The PDK used here is IHP SG13G2 with a modified .lib file: the timing, capacitance and power values were changed, while the .lef, .gds and wire RC files are unchanged. All results below are for the modified .lib, and differ from what the original PDK gives.

## config.mk

```make
export PLATFORM = ihp-sg13g2
export DESIGN_NAME = fetch_flat
export DESIGN_NICKNAME = d
export VERILOG_FILES = /design/src/rtl/fetch_if.sv /design/src/rtl/fetch.sv /design/src/flat_wrapper.sv
export SDC_FILE = /design/constraint.sdc
export NUM_CORES = 1
export LEC_CHECK = 0
export ABC_AREA = 1
export BUFFER_PORTS_ARGS = -buffer_cell sg13g2_buf_2
export CAP_MARGIN = 20
export CORE_MARGIN = 22
export CORE_UTILIZATION = 40
export CTS_BUF_LIST = sg13g2_buf_8 sg13g2_buf_16
export CTS_CLUSTER_DIAMETER = 80
export CTS_CLUSTER_SIZE = 4
export DETAILED_ROUTE_END_ITERATION = 7
export GPL_ROUTABILITY_DRIVEN = 1
export GPL_TIMING_DRIVEN = 0
export LIB_FILES = /design/modified/sg13g2_stdcell_typ_1p20V_25C.lib
export PLACE_DENSITY = 0.62
export SYNTH_ARGS = -nofsm -noshare
export SYNTH_HDL_FRONTEND = slang
export SYNTH_SLANG_ARGS = --single-unit
```

## constraint.sdc

```tcl
create_clock -name clk -period 3.3 [get_ports clk]
set_input_delay 0.33 -clock clk [delete_from_list [all_inputs] [get_ports clk]]
set_output_delay 0.33 -clock clk [all_outputs]
set_load 0.03 [all_outputs]
```

## src/rtl/fetch_if.sv

```systemverilog
// Instruction-fetch bus bundle: memory request/response plus the
// decode-side instruction handshake and next-PC controls.
// Shared width and pc_src encoding macros are defined here and guarded
// so every file of the bundle can repeat them safely.

`ifndef W_CPU
`define W_CPU 32
`endif
`ifndef W_PC_SRC
`define W_PC_SRC 2
`endif
`ifndef W_JADDR
`define W_JADDR 26
`endif
`ifndef W_IMM
`define W_IMM 16
`endif
`ifndef PC_SRC_NEXT
`define PC_SRC_NEXT 2'd0
`endif
`ifndef PC_SRC_JUMP
`define PC_SRC_JUMP 2'd1
`endif
`ifndef PC_SRC_BRCH
`define PC_SRC_BRCH 2'd2
`endif
`ifndef PC_SRC_REGF
`define PC_SRC_REGF 2'd3
`endif

interface fetch_if;
  logic                 imem_req;
  logic [`W_CPU-1:0]    imem_addr;
  logic                 imem_ack;
  logic [`W_CPU-1:0]    imem_rdata;
  logic [`W_CPU-1:0]    inst;
  logic                 inst_valid;
  logic                 inst_ready;
  logic [`W_CPU-1:0]    pc_out;
  logic [`W_PC_SRC-1:0] pc_src;
  logic [`W_JADDR-1:0]  jump_addr;
  logic [`W_IMM-1:0]    imm;
  logic                 br_taken;
  logic [`W_CPU-1:0]    reg_target;

  // Fetch unit side
  modport master (
    output imem_req, imem_addr, inst, inst_valid, pc_out,
    input  imem_ack, imem_rdata, inst_ready, pc_src, jump_addr, imm,
           br_taken, reg_target
  );

  // Memory/decode environment side
  modport slave (
    input  imem_req, imem_addr, inst, inst_valid, pc_out,
    output imem_ack, imem_rdata, inst_ready, pc_src, jump_addr, imm,
           br_taken, reg_target
  );
endinterface

```

## src/rtl/fetch.sv

```systemverilog
// Instruction fetch stage: requests the word at PC, holds it for decode
// until accepted, then computes the next PC from the decode controls.
// Optional feature macro: FETCH_PREFETCH_EN -- while an instruction is
// held, prefetch the sequential word into a one-entry buffer. Without the
// macro no request is issued while an instruction is held.

`ifndef W_CPU
`define W_CPU 32
`endif
`ifndef PC_SRC_NEXT
`define PC_SRC_NEXT 2'd0
`endif
`ifndef PC_SRC_JUMP
`define PC_SRC_JUMP 2'd1
`endif
`ifndef PC_SRC_BRCH
`define PC_SRC_BRCH 2'd2
`endif
`ifndef PC_SRC_REGF
`define PC_SRC_REGF 2'd3
`endif

module fetch #(
  parameter logic [`W_CPU-1:0] RESET_PC = 32'h0040_0000
) (
  input  logic    clk,
  input  logic    rst,
  fetch_if.master bus
);

  // S_DRAIN waits out an abandoned prefetch; unreachable without prefetch.
  typedef enum logic [1:0] {
    S_FETCH,
    S_VALID,
    S_DRAIN
  } state_t;

  state_t            state, state_next;
  logic [`W_CPU-1:0] pc, pc_next;
  logic [`W_CPU-1:0] inst_r, inst_next;
  logic [`W_CPU-1:0] pc_out_r, pc_out_next;
  logic              valid_r, valid_next;
  logic              req;
  logic [`W_CPU-1:0] addr;
  logic [`W_CPU-1:0] p4;
  logic [`W_CPU-1:0] br_off;
  logic [`W_CPU-1:0] target;
  logic              accept;
`ifdef FETCH_PREFETCH_EN
  logic              pf_full, pf_full_next;
  logic [`W_CPU-1:0] pf_data, pf_data_next;
  logic [`W_CPU-1:0] drain_addr, drain_next;
  logic              ack_now;
`endif

  // Next-PC candidate from the decode controls, relative to the held instruction
  always_comb begin
    p4     = pc_out_r + 32'd4;
    br_off = {{14{bus.imm[15]}}, bus.imm, 2'b00};
    accept = valid_r & bus.inst_ready;
    case (bus.pc_src)
      `PC_SRC_NEXT: target = p4;
      `PC_SRC_JUMP: target = {p4[31:28], bus.jump_addr, 2'b00};
      `PC_SRC_BRCH: target = bus.br_taken ? p4 + br_off : p4;
      `PC_SRC_REGF: target = bus.reg_target & ~32'h3;
      default:      target = p4;
    endcase
  end

  // Next-state and output logic for the request/hold handshake
  always_comb begin
    state_next  = state;
    pc_next     = pc;
    inst_next   = inst_r;
    pc_out_next = pc_out_r;
    valid_next  = valid_r;
    req         = 1'b0;
    addr        = pc;
`ifdef FETCH_PREFETCH_EN
    pf_full_next = pf_full;
    pf_data_next = pf_data;
    drain_next   = drain_addr;
    ack_now      = 1'b0;
`endif
    case (state)
      S_FETCH: begin
        req = 1'b1;
        if (bus.imem_ack) begin
          inst_next   = bus.imem_rdata;
          pc_out_next = pc;
          valid_next  = 1'b1;
          state_next  = S_VALID;
        end
      end
      S_VALID: begin
`ifdef FETCH_PREFETCH_EN
        req     = ~pf_full;
        addr    = p4;
        ack_now = req & bus.imem_ack;
        if (ack_now) begin
          pf_full_next = 1'b1;
          pf_data_next = bus.imem_rdata;
        end
`endif
        if (accept) begin
          valid_next = 1'b0;
          pc_next    = target;
          state_next = S_FETCH;
`ifdef FETCH_PREFETCH_EN
          pf_full_next = 1'b0;
          if (target == p4) begin
            if (pf_full | ack_now) begin
              inst_next   = pf_full ? pf_data : bus.imem_rdata;
              pc_out_next = p4;
              valid_next  = 1'b1;
              state_next  = S_VALID;
            end
          end else if (req & ~bus.imem_ack) begin
            drain_next = p4;
            state_next = S_DRAIN;
          end
`endif
        end
      end
`ifdef FETCH_PREFETCH_EN
      S_DRAIN: begin
        req  = 1'b1;
        addr = drain_addr;
        if (bus.imem_ack) state_next = S_FETCH;
      end
`endif
      default: state_next = S_FETCH;
    endcase
  end

  // State and datapath registers, cleared asynchronously by reset
  always_ff @(posedge clk or posedge rst) begin
    if (rst) begin
      state    <= S_FETCH;
      pc       <= RESET_PC;
      inst_r   <= '0;
      pc_out_r <= '0;
      valid_r  <= 1'b0;
`ifdef FETCH_PREFETCH_EN
      pf_full    <= 1'b0;
      pf_data    <= '0;
      drain_addr <= '0;
`endif
    end else begin
      state    <= state_next;
      pc       <= pc_next;
      inst_r   <= inst_next;
      pc_out_r <= pc_out_next;
      valid_r  <= valid_next;
`ifdef FETCH_PREFETCH_EN
      pf_full    <= pf_full_next;
      pf_data    <= pf_data_next;
      drain_addr <= drain_next;
`endif
    end
  end

  assign bus.imem_req   = req & ~rst;
  assign bus.imem_addr  = addr;
  assign bus.inst       = inst_r;
  assign bus.inst_valid = valid_r;
  assign bus.pc_out     = pc_out_r;

endmodule

```

## src/flat_wrapper.sv

```systemverilog
// flat-port wrapper written by rule: the top's interface ports become plain ports
module fetch_flat 
#(
  parameter logic [`W_CPU-1:0] RESET_PC = 32'h0040_0000
)
  (clk, rst, bus_imem_req, bus_imem_addr, bus_inst, bus_inst_valid, bus_pc_out, bus_imem_ack, bus_imem_rdata, bus_inst_ready, bus_pc_src, bus_jump_addr, bus_imm, bus_br_taken, bus_reg_target);
  fetch_if bus_i ();
  input  logic clk;
  input  logic rst;
  output wire logic [$bits(bus_i.imem_req)-1:0] bus_imem_req;
  output wire logic [$bits(bus_i.imem_addr)-1:0] bus_imem_addr;
  output wire logic [$bits(bus_i.inst)-1:0] bus_inst;
  output wire logic [$bits(bus_i.inst_valid)-1:0] bus_inst_valid;
  output wire logic [$bits(bus_i.pc_out)-1:0] bus_pc_out;
  input wire logic [$bits(bus_i.imem_ack)-1:0] bus_imem_ack;
  input wire logic [$bits(bus_i.imem_rdata)-1:0] bus_imem_rdata;
  input wire logic [$bits(bus_i.inst_ready)-1:0] bus_inst_ready;
  input wire logic [$bits(bus_i.pc_src)-1:0] bus_pc_src;
  input wire logic [$bits(bus_i.jump_addr)-1:0] bus_jump_addr;
  input wire logic [$bits(bus_i.imm)-1:0] bus_imm;
  input wire logic [$bits(bus_i.br_taken)-1:0] bus_br_taken;
  input wire logic [$bits(bus_i.reg_target)-1:0] bus_reg_target;
  assign bus_imem_req = bus_i.imem_req;
  assign bus_imem_addr = bus_i.imem_addr;
  assign bus_inst = bus_i.inst;
  assign bus_inst_valid = bus_i.inst_valid;
  assign bus_pc_out = bus_i.pc_out;
  assign bus_i.imem_ack = bus_imem_ack;
  assign bus_i.imem_rdata = bus_imem_rdata;
  assign bus_i.inst_ready = bus_inst_ready;
  assign bus_i.pc_src = bus_pc_src;
  assign bus_i.jump_addr = bus_jump_addr;
  assign bus_i.imm = bus_imm;
  assign bus_i.br_taken = bus_br_taken;
  assign bus_i.reg_target = bus_reg_target;
  fetch #(.RESET_PC(RESET_PC)) u_core (.clk(clk), .rst(rst), .bus(bus_i));
endmodule
```

## ihp-sg13g2_excerpts/config.mk

```make
# Some lines of ihp-sg13g2/config.mk
# A value set with ?= is a default, which the design's own settings replace.
export DONT_USE_CELLS += \
sg13g2_lgcp_1 \
sg13g2_sighold \
sg13g2_slgcp_1 \
sg13g2_dfrbp_2
export IO_PLACER_V ?= Metal2
export IO_PLACER_H ?= Metal3
export MIN_ROUTING_LAYER    ?= Metal2
export MAX_ROUTING_LAYER    ?= Metal5
```

## ihp-sg13g2_excerpts/tech.lef

```lef
# Some lines of ihp-sg13g2/lef/sg13g2_tech.lef
LAYER Metal2
  TYPE ROUTING ;
  DIRECTION VERTICAL ;
  PITCH 0.48 ;
  WIDTH 0.20 ;
END Metal2
LAYER Metal3
  TYPE ROUTING ;
  DIRECTION HORIZONTAL ;
  PITCH 0.42 ;
  WIDTH 0.20 ;
END Metal3
LAYER Metal4
  TYPE ROUTING ;
  DIRECTION VERTICAL ;
  PITCH 0.48 ;
  WIDTH 0.20 ;
END Metal4
LAYER Metal5
  TYPE ROUTING ;
  DIRECTION HORIZONTAL ;
  PITCH 0.42 ;
  WIDTH 0.20 ;
END Metal5
# Some lines of ihp-sg13g2/lef/sg13g2_stdcell.lef
SITE CoreSite
  CLASS CORE ;
  SIZE 0.48 BY 3.78 ;
END CoreSite
```

## ihp-sg13g2_excerpts/setRC.tcl

```tcl
# Some lines of ihp-sg13g2/setRC.tcl
# Resistance in kohm and capacitance in pF, per um of wire. Final timing uses extracted values instead.
set_layer_rc -layer Metal2 -resistance 2.53519E-03 -capacitance 1.69121E-04
set_layer_rc -layer Metal3 -resistance 1.54329E-03 -capacitance 1.82832E-04
set_layer_rc -layer Metal4 -resistance 6.31424E-04 -capacitance 1.66454E-04
set_layer_rc -layer Metal5 -resistance 6.84051E-04 -capacitance 8.57431E-05
set_wire_rc -signal -resistance 2.07259E-03 -capacitance 1.73072E-04
set_wire_rc -clock -resistance 2.48603E-03 -capacitance 1.44812E-04
```

## ihp-sg13g2_excerpts/modified/cells.lib

```liberty
/* modified .lib (not the original values) */
/* Excerpt of the modified library that the flow read. Cells: for some kinds of gate, the type with
   the most total area after synthesis of run 1. It also covers part of the worst setup path after
   synthesis of run 1. Some of that path's arcs have their delay table, with only the index points
   near the path's slews and loads. The other tables are samples, cut to their first index points.
   Other cells, attributes and tables are omitted. */
/* /design/modified/sg13g2_stdcell_typ_1p20V_25C.lib (modified) */
library (sg13g2_stdcell_typ_1p20V_25C) {
  delay_model : table_lookup;
  capacitive_load_unit (1,pf);
  leakage_power_unit : "1pW";
  time_unit : "1ns";
  voltage_unit : "1V";
  input_threshold_pct_fall : 50;
  input_threshold_pct_rise : 50;
  nom_voltage : 1.2;
  output_threshold_pct_fall : 50;
  output_threshold_pct_rise : 50;
  slew_lower_threshold_pct_fall : 20;
  slew_lower_threshold_pct_rise : 20;
  slew_upper_threshold_pct_fall : 80;
  slew_upper_threshold_pct_rise : 80;
  power_lut_template (POWER_7x7ds1) {
    variable_1 : input_transition_time;
    variable_2 : total_output_net_capacitance;
  }
  lu_table_template (TIMING_DELAY_7x7ds1) {
    variable_1 : input_net_transition;
    variable_2 : total_output_net_capacitance;
  }
  power_lut_template (passive_POWER_7x1ds1) {
    variable_1 : input_transition_time;
  }
  cell (sg13g2_a21oi_1) {
    area : 9.072;
    cell_leakage_power : 135.083;
    pin (Y) {
      direction : "output";
      function : "!((A1*A2)+B1)";
      timing () {
        related_pin : "A2";
        timing_sense : negative_unate;
        timing_type : combinational;
        cell_rise (TIMING_DELAY_7x7ds1) {
          index_1 ("0.0186, 0.0966, 0.174");
          index_2 ("0.001, 0.0234");
          values ( \
            "0.0439564, 0.149161", \
            "0.0664996, 0.17571", \
            "0.0801088, 0.197981" \
          );
        }
      }
      internal_power () {
        related_pin : "B1";
        rise_power (POWER_7x7ds1) {
          index_1 ("0.0186, 0.0966, 0.174");
          index_2 ("0.001, 0.0234, 0.039");
          values ( \
            "0.00158744, 0.00190417, 0.00187495", \
            "0.00154536, 0.00172801, 0.00176201", \
            "0.00165437, 0.00167382, 0.00171594" \
          );
        }
      }
    }
    pin (A1) {
      direction : "input";
      capacitance : 0.00346601;
      rise_capacitance : 0.00343381;
      fall_capacitance : 0.00349821;
    }
    pin (A2) {
      direction : "input";
      capacitance : 0.00350691;
      rise_capacitance : 0.00356019;
      fall_capacitance : 0.00345363;
    }
    pin (B1) {
      direction : "input";
      capacitance : 0.00331003;
      rise_capacitance : 0.00339112;
      fall_capacitance : 0.00322896;
    }
  }
  cell (sg13g2_and2_1) {
    area : 9.072;
    cell_leakage_power : 210.543;
    pin (X) {
      direction : "output";
      function : "(A*B)";
      timing () {
        related_pin : "B";
        timing_sense : positive_unate;
        timing_type : combinational;
        cell_fall (TIMING_DELAY_7x7ds1) {
          index_1 ("0.0186, 0.0966, 0.174");
          index_2 ("0.001, 0.0234, 0.039");
          values ( \
            "0.0485414, 0.0931924, 0.120884", \
            "0.0769191, 0.122463, 0.150269", \
            "0.095481, 0.14209, 0.169991" \
          );
        }
      }
    }
    pin (A) {
      direction : "input";
      capacitance : 0.00310192;
      rise_capacitance : 0.00310413;
      fall_capacitance : 0.0030997;
    }
    pin (B) {
      direction : "input";
      capacitance : 0.00309407;
      rise_capacitance : 0.00315919;
      fall_capacitance : 0.00302894;
    }
  }
  cell (sg13g2_buf_1) {
    area : 7.2576;
    cell_leakage_power : 155.547;
    pin (X) {
      direction : "output";
      function : "A";
    }
    pin (A) {
      direction : "input";
      capacitance : 0.00230866;
      rise_capacitance : 0.00233858;
      fall_capacitance : 0.00227873;
    }
  }
  cell (sg13g2_buf_2) {
    area : 9.072;
    pin (X) {
      direction : "output";
      function : "A";
      timing () {
        related_pin : "A";
        timing_sense : positive_unate;
        timing_type : combinational;
        cell_fall (TIMING_DELAY_7x7ds1) {
          index_1 ("0.0186, 0.0966");
          index_2 ("0.001, 0.0468");
          values ( \
            "0.0482277, 0.0968287", \
            "0.0768897, 0.126518" \
          );
        }
      }
    }
    pin (A) {
      direction : "input";
      capacitance : 0.00267165;
      rise_capacitance : 0.00271626;
      fall_capacitance : 0.00262703;
    }
  }
  cell (sg13g2_dfrbpq_1) {
    area : 48.9888;
    cell_leakage_power : 724.933;
    pin (Q) {
      direction : "output";
      function : "IQ";
      timing () {
        related_pin : "CLK";
        timing_sense : non_unate;
        timing_type : rising_edge;
        cell_rise (TIMING_DELAY_7x7ds1) {
          index_1 ("0.0186, 0.0966");
          index_2 ("0.039, 0.0648");
          values ( \
            "0.235736, 0.2997", \
            "0.269789, 0.333435" \
          );
        }
      }
    }
    pin (CLK) {
      direction : "input";
      capacitance : 0.0026312;
      rise_capacitance : 0.00282088;
      fall_capacitance : 0.00240989;
      internal_power () {
        rise_power (passive_POWER_7x1ds1) {
          index_1 ("0.0186, 0.0966");
          values ( \
            "0.00784323, 0.00756895" \
          );
        }
      }
    }
    pin (D) {
      direction : "input";
      capacitance : 0.00134864;
      rise_capacitance : 0.00133905;
      fall_capacitance : 0.00135823;
    }
    pin (RESET_B) {
      direction : "input";
      capacitance : 0.00483233;
      rise_capacitance : 0.00484176;
      fall_capacitance : 0.00482446;
    }
    ff (IQ,IQN) {
      clear : "RESET_B'";
      clocked_on : "CLK";
      next_state : "D";
    }
  }
  cell (sg13g2_inv_1) {
    area : 5.4432;
    cell_leakage_power : 70.5636;
    pin (Y) {
      direction : "output";
      function : "!(A)";
    }
    pin (A) {
      direction : "input";
      capacitance : 0.00329757;
      rise_capacitance : 0.00335708;
      fall_capacitance : 0.00323807;
    }
  }
  cell (sg13g2_inv_2) {
    area : 7.2576;
    pin (Y) {
      direction : "output";
      function : "!(A)";
      timing () {
        related_pin : "A";
        timing_sense : negative_unate;
        timing_type : combinational;
        cell_rise (TIMING_DELAY_7x7ds1) {
          index_1 ("0.0966, 0.174");
          index_2 ("0.001, 0.0468, 0.078");
          values ( \
            "0.0336635, 0.126716, 0.171697", \
            "0.0413265, 0.160105, 0.210484" \
          );
        }
      }
    }
    pin (A) {
      direction : "input";
      capacitance : 0.00652611;
      rise_capacitance : 0.00664286;
      fall_capacitance : 0.00640935;
    }
  }
  cell (sg13g2_mux2_1) {
    area : 18.144;
    cell_leakage_power : 268.51;
    pin (X) {
      direction : "output";
      function : "(!S*A0)+(S*A1)";
      timing () {
        related_pin : "A0";
        timing_sense : positive_unate;
        timing_type : combinational;
        cell_rise (TIMING_DELAY_7x7ds1) {
          index_1 ("0.0186, 0.0966");
          index_2 ("0.001, 0.0234");
          values ( \
            "0.101869, 0.192928", \
            "0.147661, 0.239148" \
          );
        }
      }
      internal_power () {
        related_pin : "S";
        rise_power (POWER_7x7ds1) {
          index_1 ("0.0186, 0.0966, 0.174");
          index_2 ("0.001, 0.0234, 0.039");
          values ( \
            "0.00825986, 0.00860621, 0.00863123", \
            "0.00817674, 0.00850552, 0.00855867", \
            "0.00814835, 0.0084127, 0.00846876" \
          );
        }
      }
    }
    pin (A0) {
      direction : "input";
      capacitance : 0.00316983;
      rise_capacitance : 0.00321823;
      fall_capacitance : 0.00312141;
    }
    pin (A1) {
      direction : "input";
      capacitance : 0.00328846;
      rise_capacitance : 0.00333667;
      fall_capacitance : 0.00324024;
    }
    pin (S) {
      direction : "input";
      capacitance : 0.00575735;
      rise_capacitance : 0.00581011;
      fall_capacitance : 0.00570459;
    }
  }
  cell (sg13g2_nand2_1) {
    area : 7.2576;
    cell_leakage_power : 111.306;
    pin (Y) {
      direction : "output";
      function : "!(A*B)";
      timing () {
        related_pin : "B";
        timing_sense : negative_unate;
        timing_type : combinational;
        cell_fall (TIMING_DELAY_7x7ds1) {
          index_1 ("0.0186, 0.0966");
          index_2 ("0.001, 0.0234, 0.039");
          values ( \
            "0.032256, 0.117921, 0.17651", \
            "0.0549188, 0.151855, 0.211166" \
          );
        }
      }
    }
    pin (A) {
      direction : "input";
      capacitance : 0.00314566;
      rise_capacitance : 0.00319113;
      fall_capacitance : 0.0031002;
    }
    pin (B) {
      direction : "input";
      capacitance : 0.00324615;
      rise_capacitance : 0.00337467;
      fall_capacitance : 0.00311762;
    }
  }
  cell (sg13g2_nor2_1) {
    area : 7.2576;
    cell_leakage_power : 78.7773;
    pin (Y) {
      direction : "output";
      function : "!(A+B)";
      timing () {
        related_pin : "B";
        timing_sense : negative_unate;
        timing_type : combinational;
        cell_rise (TIMING_DELAY_7x7ds1) {
          index_1 ("0.0186, 0.0966");
          index_2 ("0.001, 0.0234, 0.039");
          values ( \
            "0.0372159, 0.176278, 0.270876", \
            "0.0612342, 0.213347, 0.30805" \
          );
        }
      }
    }
    pin (A) {
      direction : "input";
      capacitance : 0.00294946;
      rise_capacitance : 0.00292181;
      fall_capacitance : 0.0029771;
    }
    pin (B) {
      direction : "input";
      capacitance : 0.00283149;
      rise_capacitance : 0.00290299;
      fall_capacitance : 0.00275998;
    }
  }
  cell (sg13g2_o21ai_1) {
    area : 9.072;
    cell_leakage_power : 151.968;
    pin (Y) {
      direction : "output";
      function : "!((A1+A2)*B1)";
      timing () {
        related_pin : "A1";
        timing_sense : negative_unate;
        timing_type : combinational;
        cell_rise (TIMING_DELAY_7x7ds1) {
          index_1 ("0.0186, 0.0966, 0.174");
          index_2 ("0.001, 0.0234, 0.039");
          values ( \
            "0.0962518, 0.322023, 0.476617", \
            "0.137302, 0.368686, 0.523688", \
            "0.163993, 0.408622, 0.564191" \
          );
        }
      }
    }
    pin (A1) {
      direction : "input";
      capacitance : 0.00414701;
      rise_capacitance : 0.00426094;
      fall_capacitance : 0.00403307;
    }
    pin (A2) {
      direction : "input";
      capacitance : 0.00410894;
      rise_capacitance : 0.00433887;
      fall_capacitance : 0.003879;
    }
    pin (B1) {
      direction : "input";
      capacitance : 0.00394784;
      rise_capacitance : 0.00405853;
      fall_capacitance : 0.00383716;
    }
  }
  cell (sg13g2_or2_1) {
    area : 9.072;
    cell_leakage_power : 103.406;
    pin (X) {
      direction : "output";
      function : "(A+B)";
      timing () {
        related_pin : "A";
        timing_sense : positive_unate;
        timing_type : combinational;
        cell_rise (TIMING_DELAY_7x7ds1) {
          index_1 ("0.0186, 0.0966");
          index_2 ("0.001, 0.0234, 0.039");
          values ( \
            "0.045657, 0.0990962, 0.134277", \
            "0.0757596, 0.129623, 0.164846" \
          );
        }
      }
    }
    pin (A) {
      direction : "input";
      capacitance : 0.00333281;
      rise_capacitance : 0.00332006;
      fall_capacitance : 0.00334556;
    }
    pin (B) {
      direction : "input";
      capacitance : 0.00310111;
      rise_capacitance : 0.0031711;
      fall_capacitance : 0.00303111;
    }
  }
  cell (sg13g2_xnor2_1) {
    area : 14.5152;
    cell_leakage_power : 237.616;
    pin (Y) {
      direction : "output";
      function : "!(A^B)";
      timing () {
        related_pin : "A";
        timing_sense : non_unate;
        timing_type : combinational;
        cell_rise (TIMING_DELAY_7x7ds1) {
          index_1 ("0.0186, 0.0966, 0.174");
          index_2 ("0.001, 0.0234");
          values ( \
            "0.056028, 0.192007", \
            "0.0843959, 0.22514", \
            "0.102019, 0.253758" \
          );
        }
      }
    }
    pin (A) {
      direction : "input";
      capacitance : 0.00764563;
      rise_capacitance : 0.00769077;
      fall_capacitance : 0.0076005;
    }
    pin (B) {
      direction : "input";
      capacitance : 0.0069201;
      rise_capacitance : 0.00694907;
      fall_capacitance : 0.00689113;
    }
  }
}
```

The following results are with the modified .lib, not the original.
After elaboration in Yosys (flattened, before gate mapping)
Cells that the tools add are included.
W data, S select, Z words.
{"block": "totals", "regBits": 99, "inputBits": 113, "out_inout_bits": 98, "word_cells": 32}
{"block": "op_classes", "add_sub_neg": 2, "eq_ne": 6, "mux": 9, "bitwise": 3, "reduce_logical": 7}
{"operator": "$pmux W32 S4", "n": 1}
{"operator": "$add A32 B3 Y32 const B", "n": 1}
{"operator": "$add A32 B32 Y32", "n": 1}
{"operator": "$mux W32", "n": 1}
{"operator": "$reduce_and A2 Y1", "n": 3}
{"operator": "$eq A2 B1 Y1 const B", "n": 2}
{"operator": "$eq A2 B2 Y1 const B", "n": 2}
{"operator": "$logic_not A2 Y1", "n": 2}
{"operator": "$mux W2", "n": 2}
{"operator": "$pmux W2 S2", "n": 1}
{"operator": "$mux W1", "n": 3}
{"operator": "$reduce_and A3 Y1", "n": 1}
{"operator": "$and A1 B1 Y1", "n": 2}
{"operator": "$ne A2 B1 Y1 const B", "n": 1}
{"operator": "$ne A2 B2 Y1 const B", "n": 1}
{"operator": "$pmux W1 S2", "n": 1}
{"operator": "$reduce_bool A2 Y1", "n": 1}
{"operator": "$not A1 Y1", "n": 1}

Longest topological paths before layout
Gate-level depths: netlist of run 1.
{"block": "logic_depth", "word_depth": 4, "mapped_depth": 34, "ltp_nobuf": 34}

Worst setup path after synthesis of run 1
OpenSTA, ideal clock, no wires.
{"block": "synth_path", "path_type": "register -> register", "startpoint": "register u_core.pc_out_r[2], in the netlist u_core.bus.pc_out[2]", "endpoint": "register u_core.pc[31], in the netlist u_core.bus.imem_addr[31]", "setup_ns": 0.107, "arrival_time_ns": 3.072, "t_required_ns": 3.193, "path_slack_ns": 0.121, "stages_incl_launch_ff": 31, "path_buffers": 1, "synth_period_minus_slack_ns": 3.179, "cell_sequence": "dfrbpq_1 -> nand3_1 -> nor2_2 -> nand3_1 -> nor2_2 -> nand3_1 -> inv_2 -> nand4_1 -> nor2_2 -> nand3_1 -> nor2_2 -> nand3_1 -> nand2b_2 -> nor2_2 -> nand3_1 -> nor2_2 -> nand2_1 -> nor2_2 -> inv_1 -> nor2_2 -> inv_1 -> nor3_2 -> nand2_2 -> and2_1 -> buf_2 -> nor2_1 -> nand4_1 -> a21oi_1 -> nand2b_1 -> nand2_1 -> a21oi_1"}
{"block": "synth_via", "elab_chain_len": 4}
{"item": "start: declaration", "line": "fetch.sv:41", "rtl": "logic [`W_CPU-1:0] pc_out_r, pc_out_next;"}
{"item": "start signal: assignment", "line": "fetch.sv:153", "rtl": "pc_out_r <= pc_out_next;"}
{"item": "$add A32 B3 Y32 (*)", "line": "fetch.sv:58", "rtl": "p4 = pc_out_r + 32'd4;"}
{"item": "$add A32 B32 Y32", "line": "fetch.sv:64", "rtl": "`PC_SRC_BRCH: target = bus.br_taken ? p4 + br_off : p4;"}
{"item": "$mux W32", "line": "fetch.sv:64"}
{"item": "$pmux W32 S4 (*)", "line": "fetch.sv:61", "rtl": "case (bus.pc_src)"}
{"item": "end signal: assignment", "line": "fetch.sv:151", "rtl": "pc <= pc_next;"}
{"item": "end: declaration", "line": "fetch.sv:39", "rtl": "logic [`W_CPU-1:0] pc, pc_next;"}
Mark *: on every way between the ends. The rest lies on a longest branch, timed or not.
A chain may end at the register's enable or synchronous reset.

Final worst setup path of run 1
Same ends and word-level chain as after synthesis.

Use of the excerpt's cells after synthesis of run 1
{"lib_cell": "dfrbpq_1", "n": 97, "area_um2": 4751.9}
{"lib_cell": "a21oi_1", "n": 75, "area_um2": 680.4}
{"lib_cell": "mux2_1", "n": 34, "area_um2": 616.9}
{"lib_cell": "nor2_1", "n": 84, "area_um2": 609.6}
{"lib_cell": "nand2_1", "n": 82, "area_um2": 595.1}
{"lib_cell": "inv_1", "n": 106, "area_um2": 577.0}
{"lib_cell": "xnor2_1", "n": 30, "area_um2": 435.5}
{"lib_cell": "o21ai_1", "n": 39, "area_um2": 353.8}
{"lib_cell": "buf_1", "n": 36, "area_um2": 261.3}
{"lib_cell": "and2_1", "n": 25, "area_um2": 226.8}
{"lib_cell": "or2_1", "n": 2, "area_um2": 18.1}
{"lib_cell": "buf_2", "n": 1, "area_um2": 9.1}
{"lib_cell": "inv_2", "n": 1, "area_um2": 7.3}
{"lib_cell": "other types (15)", "n": 162, "area_um2": 1862.4}
{"lib_cell": "all cells", "n": 774, "area_um2": 11005.2}

Worst setup path after synthesis of run 1, arc by arc
OpenSTA, ideal clock, no wires.
{"block": "synth_path_start", "path_type": "register -> register", "launch_clk_at_ns": 0.0000}
{"lib_cell": "dfrbpq_1", "pins": "CLK->Q", "edges": "rise->rise", "input_slew_ns": 0.0000, "output_load_pF": 0.0501, "arc_delay_ns": 0.2551, "t_out_ns": 0.2551}
{"lib_cell": "nand3_1", "pins": "A->Y", "edges": "rise->fall", "input_slew_ns": 0.1869, "output_load_pF": 0.0188, "arc_delay_ns": 0.2043, "t_out_ns": 0.4594}
{"lib_cell": "nor2_2", "pins": "B->Y", "edges": "fall->rise", "input_slew_ns": 0.1786, "output_load_pF": 0.0133, "arc_delay_ns": 0.1236, "t_out_ns": 0.5830}
{"lib_cell": "nand3_1", "pins": "A->Y", "edges": "rise->fall", "input_slew_ns": 0.1033, "output_load_pF": 0.0084, "arc_delay_ns": 0.1105, "t_out_ns": 0.6935}
{"lib_cell": "nor2_2", "pins": "B->Y", "edges": "fall->rise", "input_slew_ns": 0.1010, "output_load_pF": 0.0126, "arc_delay_ns": 0.0999, "t_out_ns": 0.7934}
{"lib_cell": "nand3_1", "pins": "A->Y", "edges": "rise->fall", "input_slew_ns": 0.0858, "output_load_pF": 0.0126, "arc_delay_ns": 0.1304, "t_out_ns": 0.9238}
{"lib_cell": "inv_2", "pins": "A->Y", "edges": "fall->rise", "input_slew_ns": 0.1267, "output_load_pF": 0.0095, "arc_delay_ns": 0.0558, "t_out_ns": 0.9796}
{"lib_cell": "nand4_1", "pins": "A->Y", "edges": "rise->fall", "input_slew_ns": 0.0454, "output_load_pF": 0.0084, "arc_delay_ns": 0.1160, "t_out_ns": 1.0956}
{"lib_cell": "nor2_2", "pins": "B->Y", "edges": "fall->rise", "input_slew_ns": 0.1302, "output_load_pF": 0.0118, "arc_delay_ns": 0.1040, "t_out_ns": 1.1996}
{"lib_cell": "nand3_1", "pins": "A->Y", "edges": "rise->fall", "input_slew_ns": 0.0878, "output_load_pF": 0.0114, "arc_delay_ns": 0.1239, "t_out_ns": 1.3235}
{"lib_cell": "nor2_2", "pins": "B->Y", "edges": "fall->rise", "input_slew_ns": 0.1184, "output_load_pF": 0.0118, "arc_delay_ns": 0.1010, "t_out_ns": 1.4245}
{"lib_cell": "nand3_1", "pins": "A->Y", "edges": "rise->fall", "input_slew_ns": 0.0856, "output_load_pF": 0.0085, "arc_delay_ns": 0.1055, "t_out_ns": 1.5300}
{"lib_cell": "[... 7 more ...]"}
{"lib_cell": "nor2_2", "pins": "B->Y", "edges": "fall->rise", "input_slew_ns": 0.0348, "output_load_pF": 0.0103, "arc_delay_ns": 0.0681, "t_out_ns": 2.2757}
{"lib_cell": "inv_1", "pins": "A->Y", "edges": "rise->fall", "input_slew_ns": 0.0664, "output_load_pF": 0.0080, "arc_delay_ns": 0.0533, "t_out_ns": 2.3290}
{"lib_cell": "nor3_2", "pins": "C->Y", "edges": "fall->rise", "input_slew_ns": 0.0394, "output_load_pF": 0.0150, "arc_delay_ns": 0.1219, "t_out_ns": 2.4510}
{"lib_cell": "nand2_2", "pins": "A->Y", "edges": "rise->fall", "input_slew_ns": 0.1374, "output_load_pF": 0.0099, "arc_delay_ns": 0.0744, "t_out_ns": 2.5254}
{"lib_cell": "and2_1", "pins": "B->X", "edges": "fall->fall", "input_slew_ns": 0.0563, "output_load_pF": 0.0026, "arc_delay_ns": 0.0655, "t_out_ns": 2.5910}
{"lib_cell": "buf_2", "pins": "A->X", "edges": "fall->fall", "input_slew_ns": 0.0166, "output_load_pF": 0.0201, "arc_delay_ns": 0.0678, "t_out_ns": 2.6588}
{"lib_cell": "nor2_1", "pins": "B->Y", "edges": "fall->rise", "input_slew_ns": 0.0343, "output_load_pF": 0.0034, "arc_delay_ns": 0.0572, "t_out_ns": 2.7160}
{"lib_cell": "nand4_1", "pins": "D->Y", "edges": "rise->fall", "input_slew_ns": 0.0552, "output_load_pF": 0.0034, "arc_delay_ns": 0.1056, "t_out_ns": 2.8216}
{"lib_cell": "a21oi_1", "pins": "A2->Y", "edges": "fall->rise", "input_slew_ns": 0.0829, "output_load_pF": 0.0059, "arc_delay_ns": 0.0863, "t_out_ns": 2.9079}
{"lib_cell": "nand2b_1", "pins": "A_N->Y", "edges": "rise->rise", "input_slew_ns": 0.0671, "output_load_pF": 0.0034, "arc_delay_ns": 0.0734, "t_out_ns": 2.9813}
{"lib_cell": "nand2_1", "pins": "B->Y", "edges": "rise->fall", "input_slew_ns": 0.0364, "output_load_pF": 0.0035, "arc_delay_ns": 0.0472, "t_out_ns": 3.0285}
{"lib_cell": "a21oi_1", "pins": "A1->Y", "edges": "fall->rise", "input_slew_ns": 0.0354, "output_load_pF": 0.0013, "arc_delay_ns": 0.0436, "t_out_ns": 3.0721}
{"block": "synth_path_end", "arrival_time_ns": 3.0721, "t_required_ns": 3.1929, "path_slack_ns": 0.1208}

The following results are with the modified .lib, not the original.
==> Flow_metrics.wiki, run 1 <==
{| class="wikitable"
! Metric !! Value
|-
| Run status || finished, violations left
|-
| Violated checks || max-fanout violations
|-
| Number of nets at the end of the flow || between 1000 and 1500
|-
| Worst Hold Class || in -> reg
|-
| Via/cell ratio || about 5.8
|-
| Number of antenna cells inserted || 0
|-
| Crit. End Element || flip-flop
|-
| Unrepaired setup endpoints after global routing || true
|-
| Initial antenna violation count || 0
|-
| Achievable clock frequency || 0.321 GHz
|-
| Remaining global-route overflow || 0
|-
| Synthesized area || 11000 um^2
|-
| Minimum clock period after layout || 3.12 ns
|-
| Layout overhead on the synthesized area || 31.7%
|-
| HP Start || bus_inst_ready
|-
| Power density over the cells || roughly 280 nW/um^2
|-
| Root buf cell || buf_8
|-
| Core area || around 27000 um^2
|-
| Starting DRC count in detailed routing || 415
|-
| Inst Count DP || 1033
|-
| CTS max path bufs || 2
|-
| Starting utilization of the core area || about two fifths
|-
| Synthesized instance count || 774
|-
| Worst setup slack for register-to-register paths || between 0.15 and 0.2 ns
|-
| Number of well-tap cells placed || 0
|-
| Critical-path cell with the highest stage delay || dfrbpq_2
|-
| Die width || approximately 210 um
|-
| Final Hold Vio Count || 0
|-
| Storage element area || ~4800 um^2
|-
| Startpoint of the lowest-slack register-to-register path || u_core.bus.pc_out[2]
|-
| Largest stage delay, worst path || between 0.15 and 0.2 ns
|-
| Portion of the post-synthesis area used by sequential elements || a little over two fifths
|-
| Cell Count, Final, Fillers Out || 1110
|-
| Arrival time worst endpoint || 3.24 ns
|-
| Final hold slack || 0.267 ns
|-
| FF-to-FF End || u_core.bus.imem_addr[31]
|-
| Most common cell after layout, fill and taps aside || buf_2
|-
| Final Routed Wirelength || roughly 34000 um
|-
| Worst Hold Path EP || u_core.bus.inst_valid
|-
| DPL Wire Length || between 20000 and 30000 um
|-
| I/O pin count || 211
|-
| H-tree depth reported by CTS || 4
|-
| Weighted congestion reported at the end of routability-driven placement || roughly 0.6
|-
| Post-synthesis average cell area || 14.2 um^2
|-
| Worst slew margin relative to its limit || between 80% and 90%
|-
| Top_reg_cell synth || dfrbpq_1
|-
| Most used cells in the layout excluding fill and tap cells || buf_2 (211), buf_1 (126), inv_1 (119)
|-
| Latest clock arrival within the worst-skew pair || about 0.24 ns
|-
| Max IR drop VDD || between 10 and 15 mV
|-
| Share of final-layout standard cells stronger than drive strength 1 || 23.5%
|-
| Number of iterations in the first detailed-routing pass || 4
|-
| #FFs+latches synth || 97
|-
| Worst-path clk slew || around 0.02 ns
|-
| Row count || 43
|-
| Total Power Consumption || approximately 4 mW
|-
| Final instance area || 14500 um^2
|-
| Maximum number of pins on one net before global-route repair || 17
|-
| Number of max-fanout violations in the final report || 1
|-
| CP startpoint kind || flip-flop
|-
| Number of global-route vias before repair || 6393
|-
| Net count after synthesis || 887
|-
| Lkg Pwr || 1340 nW
|-
| Number of pins exceeding their max-slew limit in the final report || 0
|-
| Number of port buffers || 207
|-
| Remaining number of nets flagged by the antenna check after routing || 0
|-
| Setup violation total in the final timing report || 0
|-
| Dominant delay contributor by cell family on the critical path || simple AND/OR/NAND/NOR gates
|-
| Synthesis warning total || 1
|-
| Total via count after detailed routing || 6448
|-
| # DRC || 0
|-
| Full die area || 44000 um^2
|-
| CTS Hold Bufs || 0
|-
| Largest fanout of any net on the critical path || 4
|-
| Max-cap check violation count || 0
|-
| Post-detailed-placement cell area || 13300 um^2
|-
| Routed wire length per instance || between 30 and 40 um
|-
| Clock tree from TritonCTS || done
|-
| Clock skew || 0.0134 ns
|-
| Transition time of the tightest slew-check pin || 0.289 ns
|-
| Number of buffers created by CTS || 17
|-
| Count of clock tree sinks || a little under 100
|-
| Total routing usage reported by global routing || between 10 and 15%
|-
| Depth of the most critical reg-to-reg path || 31
|-
| Wire length of the first global-routing pass || 48300 um
|-
| Die Height || roughly 210 um
|-
| Filler cells || 1598
|-
| Total area of multi-input combinational cells || 5430 um^2
|-
| Count of distinct cell types in the synthesized netlist || 28
|-
| Core Util, Final || 53.9%
|-
| Required time at the worst-slack endpoint || ~3.4 ns
|-
| Part of the cycle the worst path needs || 94.5%
|-
| Count of cells along the worst hold path || 2
|-
| Crit path buffers/inverters || 5
|-
| Type of the setup path with the least slack || reg -> reg
|}
registers in the layout, summed over array words and instances, names as in the netlist:
register / count
u_core.bus.inst_valid: 1
u_core.bus.imem_addr: 32
u_core.bus.inst: 32
u_core.bus.pc_out: 32
report_power, final:
group	total (mW)	internal, mW	switching, mW
Combinational	1.63	0.471	1.16
Clock	0.812	0.423	0.388
Sequential	1.59	1.43	0.161
cells in the mapped netlist (7+ instances only):
master	instances	area, um^2
o21ai_1	39	354
a21o_1	23	292
a221oi_1	27	392
inv_1	106	577
buf_1	36	261
dfrbpq_1	97	4750
a22oi_1	26	282
nor2b_1	7	63.5
mux2_1	34	617
nand3_1	31	281
xnor2_1	30	435
nor2_1	84	610
xor2_1	10	145
nand2_1	82	595
and2_1	25	227
nor2_2	10	109
nand2b_1	13	118
a21oi_1	75	680
layer usage:
layer	track usage (%)	vias to the layer above	wire length, um	share of wire [%]
Metal1	-	3319	-	-
Metal2	23.1	2956	15800	47
Metal3	17.3	173	16300	49
Metal4	0.190	0	1430	4.3
Metal5	0	-	0	0
layout make-up:
cell class,instances,area share (%)
multi-input combinational,533,37.4
buffer,37,1.90
clock inverter,15,0.563
sequential,97,32.8
clock buffer,17,5.17
inverter,107,4.06
timing repair buffer,304,18.1
cell families after synthesis:
kind of cell,share of synthesized area [%]
xor+xnor,5.28
mux,5.61
simple gates,19.9
compound gates,18.3
flops,43.2
buf+inv,7.77
repair_timing:
item                                    4_1_cts  5_1_grt
resized for setup                             1       12
endpoints found under the setup margin        7        7
pin swaps                                     8       28
setup buffers                                13       32
cloned                                        0        0
through the flow:
stage	worst slack (ns)	setup TNS, ns
2_1_floorplan	0.121	0
3_3_place_gp	-0.476	-2.36
3_5_place_dp	-0.500	-2.62
4_1_cts	0.0180	0
5_1_grt	-0.127	-0.362
6_report	0.180	0
how the worst max path moves through the flow:
| stage | from | to | slack, ns | depth (start not counted) |
|---|---|---|---|---|
| floorplan | u_core.bus.pc_out[2] | u_core.bus.imem_addr[31] | 0.12 | 30 |
| global placement | u_core.bus.pc_out[2] | u_core.bus.imem_addr[31] | -0.48 | 26 |
| detailed placement | u_core.bus.pc_out[2] | u_core.bus.imem_addr[31] | -0.50 | 30 |
| CTS | u_core.bus.pc_out[3] | u_core.bus.imem_addr[31] | 0.02 | 33 |
| global route | u_core.bus.pc_out[2] | u_core.bus.imem_addr[31] | -0.13 | 34 |
| finish | u_core.bus.pc_out[2] | u_core.bus.imem_addr[31] | 0.18 | 31 |
Power figures use the tool's default switching activity.
==> inputs of run 2 (changes only) <==
--- a/config.mk
+++ b/config.mk
@@ -18,6 +18,7 @@
 export GPL_TIMING_DRIVEN = 0
 export LIB_FILES = /design/modified/sg13g2_stdcell_typ_1p20V_25C.lib
 export PLACE_DENSITY = 0.62
+export RECOVER_POWER = 100
 export SYNTH_ARGS = -nofsm -noshare
 export SYNTH_HDL_FRONTEND = slang
 export SYNTH_SLANG_ARGS = --single-unit
The following results are with the modified .lib, not the original.
==> run 2 against run 1 <==
  * The run still ends with max-fanout violations unresolved
  * Power shrank 0.54%
  * Cell count did not move
  * Sequential share of layout area increased by 0.21 points
  * Global-route usage unchanged
  * Critical endpoint unchanged
  * First-iteration DRC count down 7.0%
  * Critical path depth did not move
  * Largest power group unchanged
==> Flow_metrics.wiki, run 2 (synthesis results as in run 1) <==
{| class="wikitable"
! Metric !! Value
|-
| Layout overhead on the synthesized area || 30.9%
|-
| Number of antenna cells inserted || 0 (unchanged)
|-
| Worst Hold Class || in -> reg
|-
| Die Height || 210 um (unchanged)
|-
| I/O pin count || 211 (unchanged)
|-
| Number of pins exceeding their max-slew limit in the final report || 0 (unchanged)
|-
| Starting DRC count in detailed routing || 386 (-7.0%)
|-
| Transition time of the tightest slew-check pin || 0.275 ns (-0.0148 ns)
|-
| Part of the cycle the worst path needs || 94.5% (about the same)
|-
| Arrival time worst endpoint || 3.24 ns (about the same)
|-
| Achievable clock frequency || 0.321 GHz (about the same)
|-
| Worst Hold Path EP || u_core.bus.inst_valid
|-
| Final WS setup || 0.182 ns (+0.00195 ns)
|-
| Final Routed Wirelength || 33500 um (-0.18%)
|-
| CTS Hold Bufs || 0 (unchanged)
|-
| Max IR drop VDD || 12.6 mV (about the same)
|-
| Run status || finished, violations left
|-
| Startpoint of the lowest-slack register-to-register path || u_core.bus.pc_out[2]
|-
| Clock Power Share || 20.3% (about the same)
|-
| Count of cells along the worst hold path || 2 (unchanged)
|-
| Max-cap check violation count || 0 (unchanged)
|-
| Type of the setup path with the least slack || reg -> reg
|-
| Number of port buffers || 207 (unchanged)
|-
| Weighted congestion reported at the end of routability-driven placement || 0.592 (unchanged)
|-
| Setup violation total in the final timing report || 0 (unchanged)
|-
| Number of max-fanout violations in the final report || 1 (unchanged)
|-
| DPL Wire Length || 27200 um (unchanged)
|-
| Remaining number of nets flagged by the antenna check after routing || 0 (unchanged)
|-
| Largest fanout of any net on the critical path || 4 (unchanged)
|-
| Final Hold Vio Count || 0 (unchanged)
|-
| HP Start || bus_inst_ready
|-
| Switching power share of the total || 42.5% (+0.16 points)
|-
| DRT Metal2 WL || 16000 um (+1.0%)
|-
| Most used cells in the layout excluding fill and tap cells || buf_1 (176), buf_2 (161), inv_1 (119)
|-
| Number of global-route vias before repair || 6393 (unchanged)
|-
| CP startpoint kind || flip-flop
|-
| Root buf cell || buf_8
|-
| Metal3 wirelength from detailed routing || 16300 um (-0.39%)
|-
| Largest stage delay, worst path || 0.18 ns (about the same)
|-
| FF-to-FF End || u_core.bus.imem_addr[31]
|-
| CTS max path bufs || 2 (unchanged)
|-
| Number of iterations in the first detailed-routing pass || 5 (+1)
|-
| Power density over the cells || 278 nW/um^2 (about the same)
|-
| Total routing usage reported by global routing || 10.0% (unchanged)
|-
| Die width || 210 um (unchanged)
|-
| Routed wire length per instance || 30.2 um (-0.18%)
|-
| Clock tree from TritonCTS || done
|-
| Sequential fraction of design power || 39.6% (+0.2 points)
|-
| Core area || 26900 um^2 (unchanged)
|-
| Critical-path cell with the highest stage delay || dfrbpq_2
|-
| Lkg Pwr || 1340 nW (about the same)
|-
| Starting utilization of the core area || 40.9% (unchanged)
|-
| Depth of the most critical reg-to-reg path || 31 (unchanged)
|-
| # DRC || 0 (unchanged)
|-
| Initial antenna violation count || 0 (unchanged)
|-
| Number of nets at the end of the flow || 1210 (unchanged)
|-
| Wire length of the first global-routing pass || 48300 um (unchanged)
|-
| Total via count after detailed routing || 6438 (-0.16%)
|-
| Worst-path clk slew || 0.02 ns (about the same)
|-
| Length of routed Metal4 wiring || 1270 um (-11%)
|-
| Unrepaired setup endpoints after global routing || true
|-
| Full die area || 44000 um^2 (unchanged)
|-
| Switching power || 1.70 mW (-0.17%)
|-
| Latest clock arrival within the worst-skew pair || 0.24 ns (about the same)
|-
| Number of well-tap cells placed || 0 (unchanged)
|-
| Core Util, Final || 53.5% (-0.34 points)
|-
| Worst setup slack for register-to-register paths || 0.18 ns (about the same)
|-
| Share of final-layout standard cells stronger than drive strength 1 || 19.0% (-4.5 points)
|-
| Crit. End Element || flip-flop
|-
| H-tree depth reported by CTS || 4 (unchanged)
|-
| Maximum number of pins on one net before global-route repair || 17 (unchanged)
|-
| Internal power || 2.30 mW (-0.82%)
|-
| Worst setup timing slack at the placement stage || -0.500 ns (unchanged)
|-
| Count of clock tree sinks || 97 (unchanged)
|-
| Remaining global-route overflow || 0 (unchanged)
|-
| Clock skew || 0.0131 ns (-0.000252 ns)
|-
| Minimum clock period after layout || 3.12 ns (-0.00195 ns)
|-
| Combinational group share of total power || 40.1% (-0.3 points)
|-
| Number of buffers created by CTS || 17 (unchanged)
|-
| Row count || 43 (unchanged)
|-
| Worst slew margin relative to its limit || 89.0% (+0.59 points)
|-
| Violated checks || max-fanout violations
|-
| Via/cell ratio || 5.80 (-0.16%)
|-
| Required time at the worst-slack endpoint || 3.42 ns (about the same)
|-
| Most common cell after layout, fill and taps aside || buf_1
|}
==> run 2: power by group through the flow <==
stage,logic (mW),clock network [mW],registers (mW)
6_report,1.61,0.813,1.58
5_1_grt,1.78,0.874,1.62
4_1_cts,1.60,0.831,1.59
3_5_place_dp,1.58,0,1.59
3_3_place_gp,1.56,0,1.59
2_1_floorplan,0.804,0,1.88
==> run 2: area by class of cell <==
cell class | instances | area, um^2
Sequential cell | 97 | 4760
Clock buffer | 17 | 749
Timing Repair Buffer | 304 | 2530
Inverter | 107 | 588
Fill cell | 1620 | 12500
Buffer | 37 | 276
Clock inverter | 15 | 81.6
Multi-Input combinational cell | 533 | 5430
==> run 2: per-layer routing <==
| metal | share of wire (%) | vias to the layer above | GRT usage (%) |
|---|---|---|---|
| Metal1 | - | 3324 | - |
| Metal2 | 48 | 2945 | 23.1 |
| Metal3 | 49 | 169 | 17.3 |
| Metal4 | 3.8 | 0 | 0.190 |
| Metal5 | 0 | - | 0 |
==> run 2: what timing repair did <==
item                                    in CTS  in global routing
pin swaps                                    8                 28
setup buffers                               13                 32
endpoints found under the setup margin       7                  7
resized for setup                            1                 12
==> run 2: worst max-delay path: cells and delay by family (launching register included) <==
family,cells,cell delay [ns]
compound gates,2,0.15
xor+xnor,1,0.17
buf+inv,5,0.38
simple gates,23,2.12
flops,1,0.18
==> run 2: worst max-delay path by stage <==
stage	from	endpoint	slack, ns	depth (start not counted)
after global routing	u_core.bus.pc_out[2]	u_core.bus.imem_addr[31]	-0.13	34
final	u_core.bus.pc_out[2]	u_core.bus.imem_addr[31]	0.18	31
after floorplan	u_core.bus.pc_out[2]	u_core.bus.imem_addr[31]	0.12	30
after global placement	u_core.bus.pc_out[2]	u_core.bus.imem_addr[31]	-0.48	26
after detailed placement	u_core.bus.pc_out[2]	u_core.bus.imem_addr[31]	-0.50	30
after CTS	u_core.bus.pc_out[3]	u_core.bus.imem_addr[31]	0.02	33
==> run 2: stage by stage <==
step	hold WS, ns	power (mW)	instances	cell area [um^2]	TNS, ns
floorplan	0.332	2.68	774	11000	0
global placement	0.265	3.15	981	12900	-2.36
detailed placement	0.268	3.18	1033	13300	-2.62
CTS	0.254	4.02	1078	14200	0
global route	0.235	4.27	1110	14400	-0.362
finish	0.267	4.00	1110	14400	0
==> inputs of run 3 (changes only) <==
--- a/config.mk
+++ b/config.mk
@@ -6,7 +6,6 @@
 export NUM_CORES = 1
 export LEC_CHECK = 0
 export ABC_AREA = 1
-export BUFFER_PORTS_ARGS = -buffer_cell sg13g2_buf_2
 export CAP_MARGIN = 20
 export CORE_MARGIN = 22
 export CORE_UTILIZATION = 40
@@ -14,10 +13,12 @@
 export CTS_CLUSTER_DIAMETER = 80
 export CTS_CLUSTER_SIZE = 4
 export DETAILED_ROUTE_END_ITERATION = 7
+export DONT_BUFFER_PORTS = 1
 export GPL_ROUTABILITY_DRIVEN = 1
 export GPL_TIMING_DRIVEN = 0
 export LIB_FILES = /design/modified/sg13g2_stdcell_typ_1p20V_25C.lib
-export PLACE_DENSITY = 0.62
+export MAX_ROUTING_LAYER = Metal4
+export PLACE_DENSITY = 0.53
 export RECOVER_POWER = 100
 export SYNTH_ARGS = -nofsm -noshare
 export SYNTH_HDL_FRONTEND = slang
The following results are with the modified .lib, not the original.
==> run 3 against run 2 <==
  * The flow still finishes with violations (max-fanout violations)
  * Non-clock buffer count down 166
  * Clock-buffer cell count unchanged
  * Hold slack worse by 0.065 ns
  * Die area unchanged
  * Combinational power down 29%
  * Cell count down 15%
  * Wire length up 2.9%
  * Power down 1.7%
  * Global-route usage up 4.2 points
  * Register-to-register slack worse by 0.11 ns
==> Flow_metrics.wiki, run 3 (synthesis results as in run 1) <==
{| class="wikitable"
! Metric !! Value
|-
| Final instance area || 13000 um^2 (-9.8%)
|-
| DRT Metal2 WL || 16300 um (+2.0%)
|-
| DPL Wire Length || 27500 um (+1.3%)
|-
| Most used cells in the layout excluding fill and tap cells || buf_1 (161), inv_1 (118), dfrbpq_1 (94)
|-
| Full die area || 44000 um^2 (unchanged)
|-
| Switching power || 1.70 mW (-0.27%)
|-
| Clock skew || 0.00979 ns (-0.00333 ns)
|-
| CTS max path bufs || 2 (unchanged)
|-
| Count of clock tree sinks || 97 (unchanged)
|-
| Core Util, Final || 48.3% (-5.3 points)
|-
| Initial antenna violation count || 0 (unchanged)
|-
| Max IR drop VDD || 7.96 mV (-37%)
|-
| Number of nets at the end of the flow || 1044 (-14%)
|-
| Largest stage delay, worst path || 0.24 ns (+0.06 ns)
|-
| I/O pin count || 211 (unchanged)
|-
| Critical path's most frequent cell || nand3_1
|-
| Worst-path clk slew || 0.02 ns (about the same)
|-
| Starting utilization of the core area || 40.9% (unchanged)
|-
| Number of port buffers || 0 (-100%)
|-
| Post-detailed-placement cell area || 11400 um^2 (-14%)
|-
| Wire length of the first global-routing pass || 49000 um (+1.5%)
|-
| Required time at the worst-slack endpoint || 3.42 ns (about the same)
|-
| Number of max-fanout violations in the final report || 1 (unchanged)
|-
| Root buf cell || buf_8
|-
| Length of routed Metal4 wiring || 1860 um (+47%)
|-
| Row count || 43 (unchanged)
|-
| Total routing usage reported by global routing || 14.2% (+4.2 points)
|-
| Worst setup timing slack at the placement stage || -0.623 ns (-0.123 ns)
|-
| Die Height || 210 um (unchanged)
|-
| Lkg Pwr || 1480 nW (+10%)
|-
| Unrepaired setup endpoints after global routing || true
|-
| Number of antenna cells inserted || 0 (unchanged)
|-
| Final Routed Wirelength || 34500 um (+2.9%)
|-
| Setup violation total in the final timing report || 0 (unchanged)
|-
| Remaining number of nets flagged by the antenna check after routing || 0 (unchanged)
|-
| Number of buffers created by CTS || 17 (unchanged)
|-
| Layout overhead on the synthesized area || 18.1%
|-
| Share of final-layout standard cells stronger than drive strength 1 || 8.69% (-10 points)
|-
| CP startpoint kind || flip-flop
|-
| Via/cell ratio || 6.40 (+10%)
|-
| Starting DRC count in detailed routing || 345 (-11%)
|-
| Achievable clock frequency || 0.310 GHz (-3.4%)
|-
| Highest routed metal layer || Metal4
|-
| Run status || finished, violations left
|-
| Part of the cycle the worst path needs || 97.8% (+3.3 points)
|-
| Number of well-tap cells placed || 0 (unchanged)
|-
| Minimum clock period after layout || 3.23 ns (+0.110 ns)
|-
| Largest fanout of any net on the critical path || 7 (+3)
|-
| Worst slew margin relative to its limit || 87.4% (-1.6 points)
|-
| # DRC || 0 (unchanged)
|-
| Combinational group share of total power || 29.3% (-11 points)
|-
| Maximum number of pins on one net before global-route repair || 17 (unchanged)
|-
| Final Hold Vio Count || 0 (unchanged)
|-
| Transition time of the tightest slew-check pin || 0.315 ns (+0.0408 ns)
|-
| Crit. End Element || flip-flop
|-
| Latest clock arrival within the worst-skew pair || 0.24 ns (about the same)
|-
| Power density over the cells || 303 nW/um^2 (+9.0%)
|-
| Worst Hold Class || in -> reg
|-
| Total via count after detailed routing || 6041 (-6.2%)
|-
| H-tree depth reported by CTS || 4 (unchanged)
|-
| Internal power || 2.24 mW (-2.7%)
|-
| Clock tree from TritonCTS || done
|-
| Total Power Consumption || 3.94 mW (-1.7%)
|-
| Weighted congestion reported at the end of routability-driven placement || 0.749 (+27%)
|-
| Core area || 26900 um^2 (unchanged)
|-
| Switching power share of the total || 43.1% (+0.61 points)
|-
| Violated checks || max-fanout violations
|-
| Arrival time worst endpoint || 3.35 ns (+0.11 ns)
|-
| Number of pins exceeding their max-slew limit in the final report || 0 (unchanged)
|-
| Final WS setup || 0.0723 ns (-0.110 ns)
|-
| Sequential fraction of design power || 50.0% (+10 points)
|-
| Metal3 wirelength from detailed routing || 16300 um (+0.36%)
|-
| Critical-path cell with the highest stage delay || dfrbpq_2
|-
| Most common cell after layout, fill and taps aside || buf_1
|-
| Max-cap check violation count || 0 (unchanged)
|-
| Clock Power Share || 20.7% (+0.4 points)
|-
| Number of iterations in the first detailed-routing pass || 6 (+1)
|-
| Routed wire length per instance || 36.5 um (+21%)
|-
| Remaining global-route overflow || 0 (unchanged)
|-
| Die width || 210 um (unchanged)
|-
| Type of the setup path with the least slack || reg -> reg
|-
| Number of global-route vias before repair || 5965 (-6.7%)
|}
-- run 3: layout make-up --
cell class | instances | area, um^2
flip-flops and latches | 97 | 4760
clock buffers | 17 | 749
clock inverters | 15 | 81.6
inverters | 107 | 597
repair buffers | 139 | 1050
multi-input cells | 533 | 5500
plain buffers | 36 | 261
fillers | 1635 | 13900
-- run 3: critical path: cells and delay by family, from the launching register on --
kind / cells / cell delay (ns)
and+or+nand+nor: 22 / 1.94
AOI/OAI and AO/OA: 2 / 0.10
DFF: 1 / 0.24
buffers and inverters: 8 / 0.59
xor gates and xnor gates: 2 / 0.27
-- run 3: layer usage --
metal | vias up | track usage, %
Metal5 | - | -
Metal2 | 2817 | 23.9
Metal1 | 2990 | -
Metal3 | 234 | 17.2
Metal4 | 0 | 0.700
-- run 3: what timing repair did --
item / 4_1_cts / 5_1_grt
resized for setup: 6 / 36
gates cloned: 0 / 0
setup endpoints to repair: 9 / 12
pin swaps: 12 / 38
setup buffers: 52 / 51
hold buffers: 0 / 0
-- run 3: power by group through the flow --
stage	Sequential (mW)	Clock, mW	Combinational (mW)
6_report	1.97	0.814	1.15
2_1_floorplan	1.88	0	0.804
3_3_place_gp	2.00	0	0.973
4_1_cts	1.99	0.832	1.05
3_5_place_dp	1.99	0	1.02
5_1_grt	2.02	0.881	1.28
-- run 3: metrics by stage --
stage | hold slack [ns] | TNS (ns) | cells
global route | 0.180 | -0.500 | 944
floorplan | 0.332 | 0 | 774
detailed placement | 0.357 | -3.51 | 825
finish | 0.202 | 0 | 944
CTS | 0.164 | -0.00343 | 909
global placement | 0.360 | -3.30 | 774
-- run 3: final timing paths --
| kind | start | to | slack, ns | depth (start not counted) |
|---|---|---|---|---|
| max | u_core.bus.pc_out[2] | u_core.bus.imem_addr[29] | 0.07 | 34 |
| min | bus_inst_ready | u_core.bus.inst_valid | 0.20 | 1 |
| max reg2reg | u_core.bus.pc_out[2] | u_core.bus.imem_addr[29] | 0.07 | 34 |
| min reg2reg | u_core.bus.pc_out[3] | u_core.bus.pc_out[3] | 0.35 | 2 |
| max in group asynchronous | rst | u_core.bus.inst[0] | 2.29 | 6 |
| min in group asynchronous | rst | u_core.bus.pc_out[3] | 0.37 | 2 |
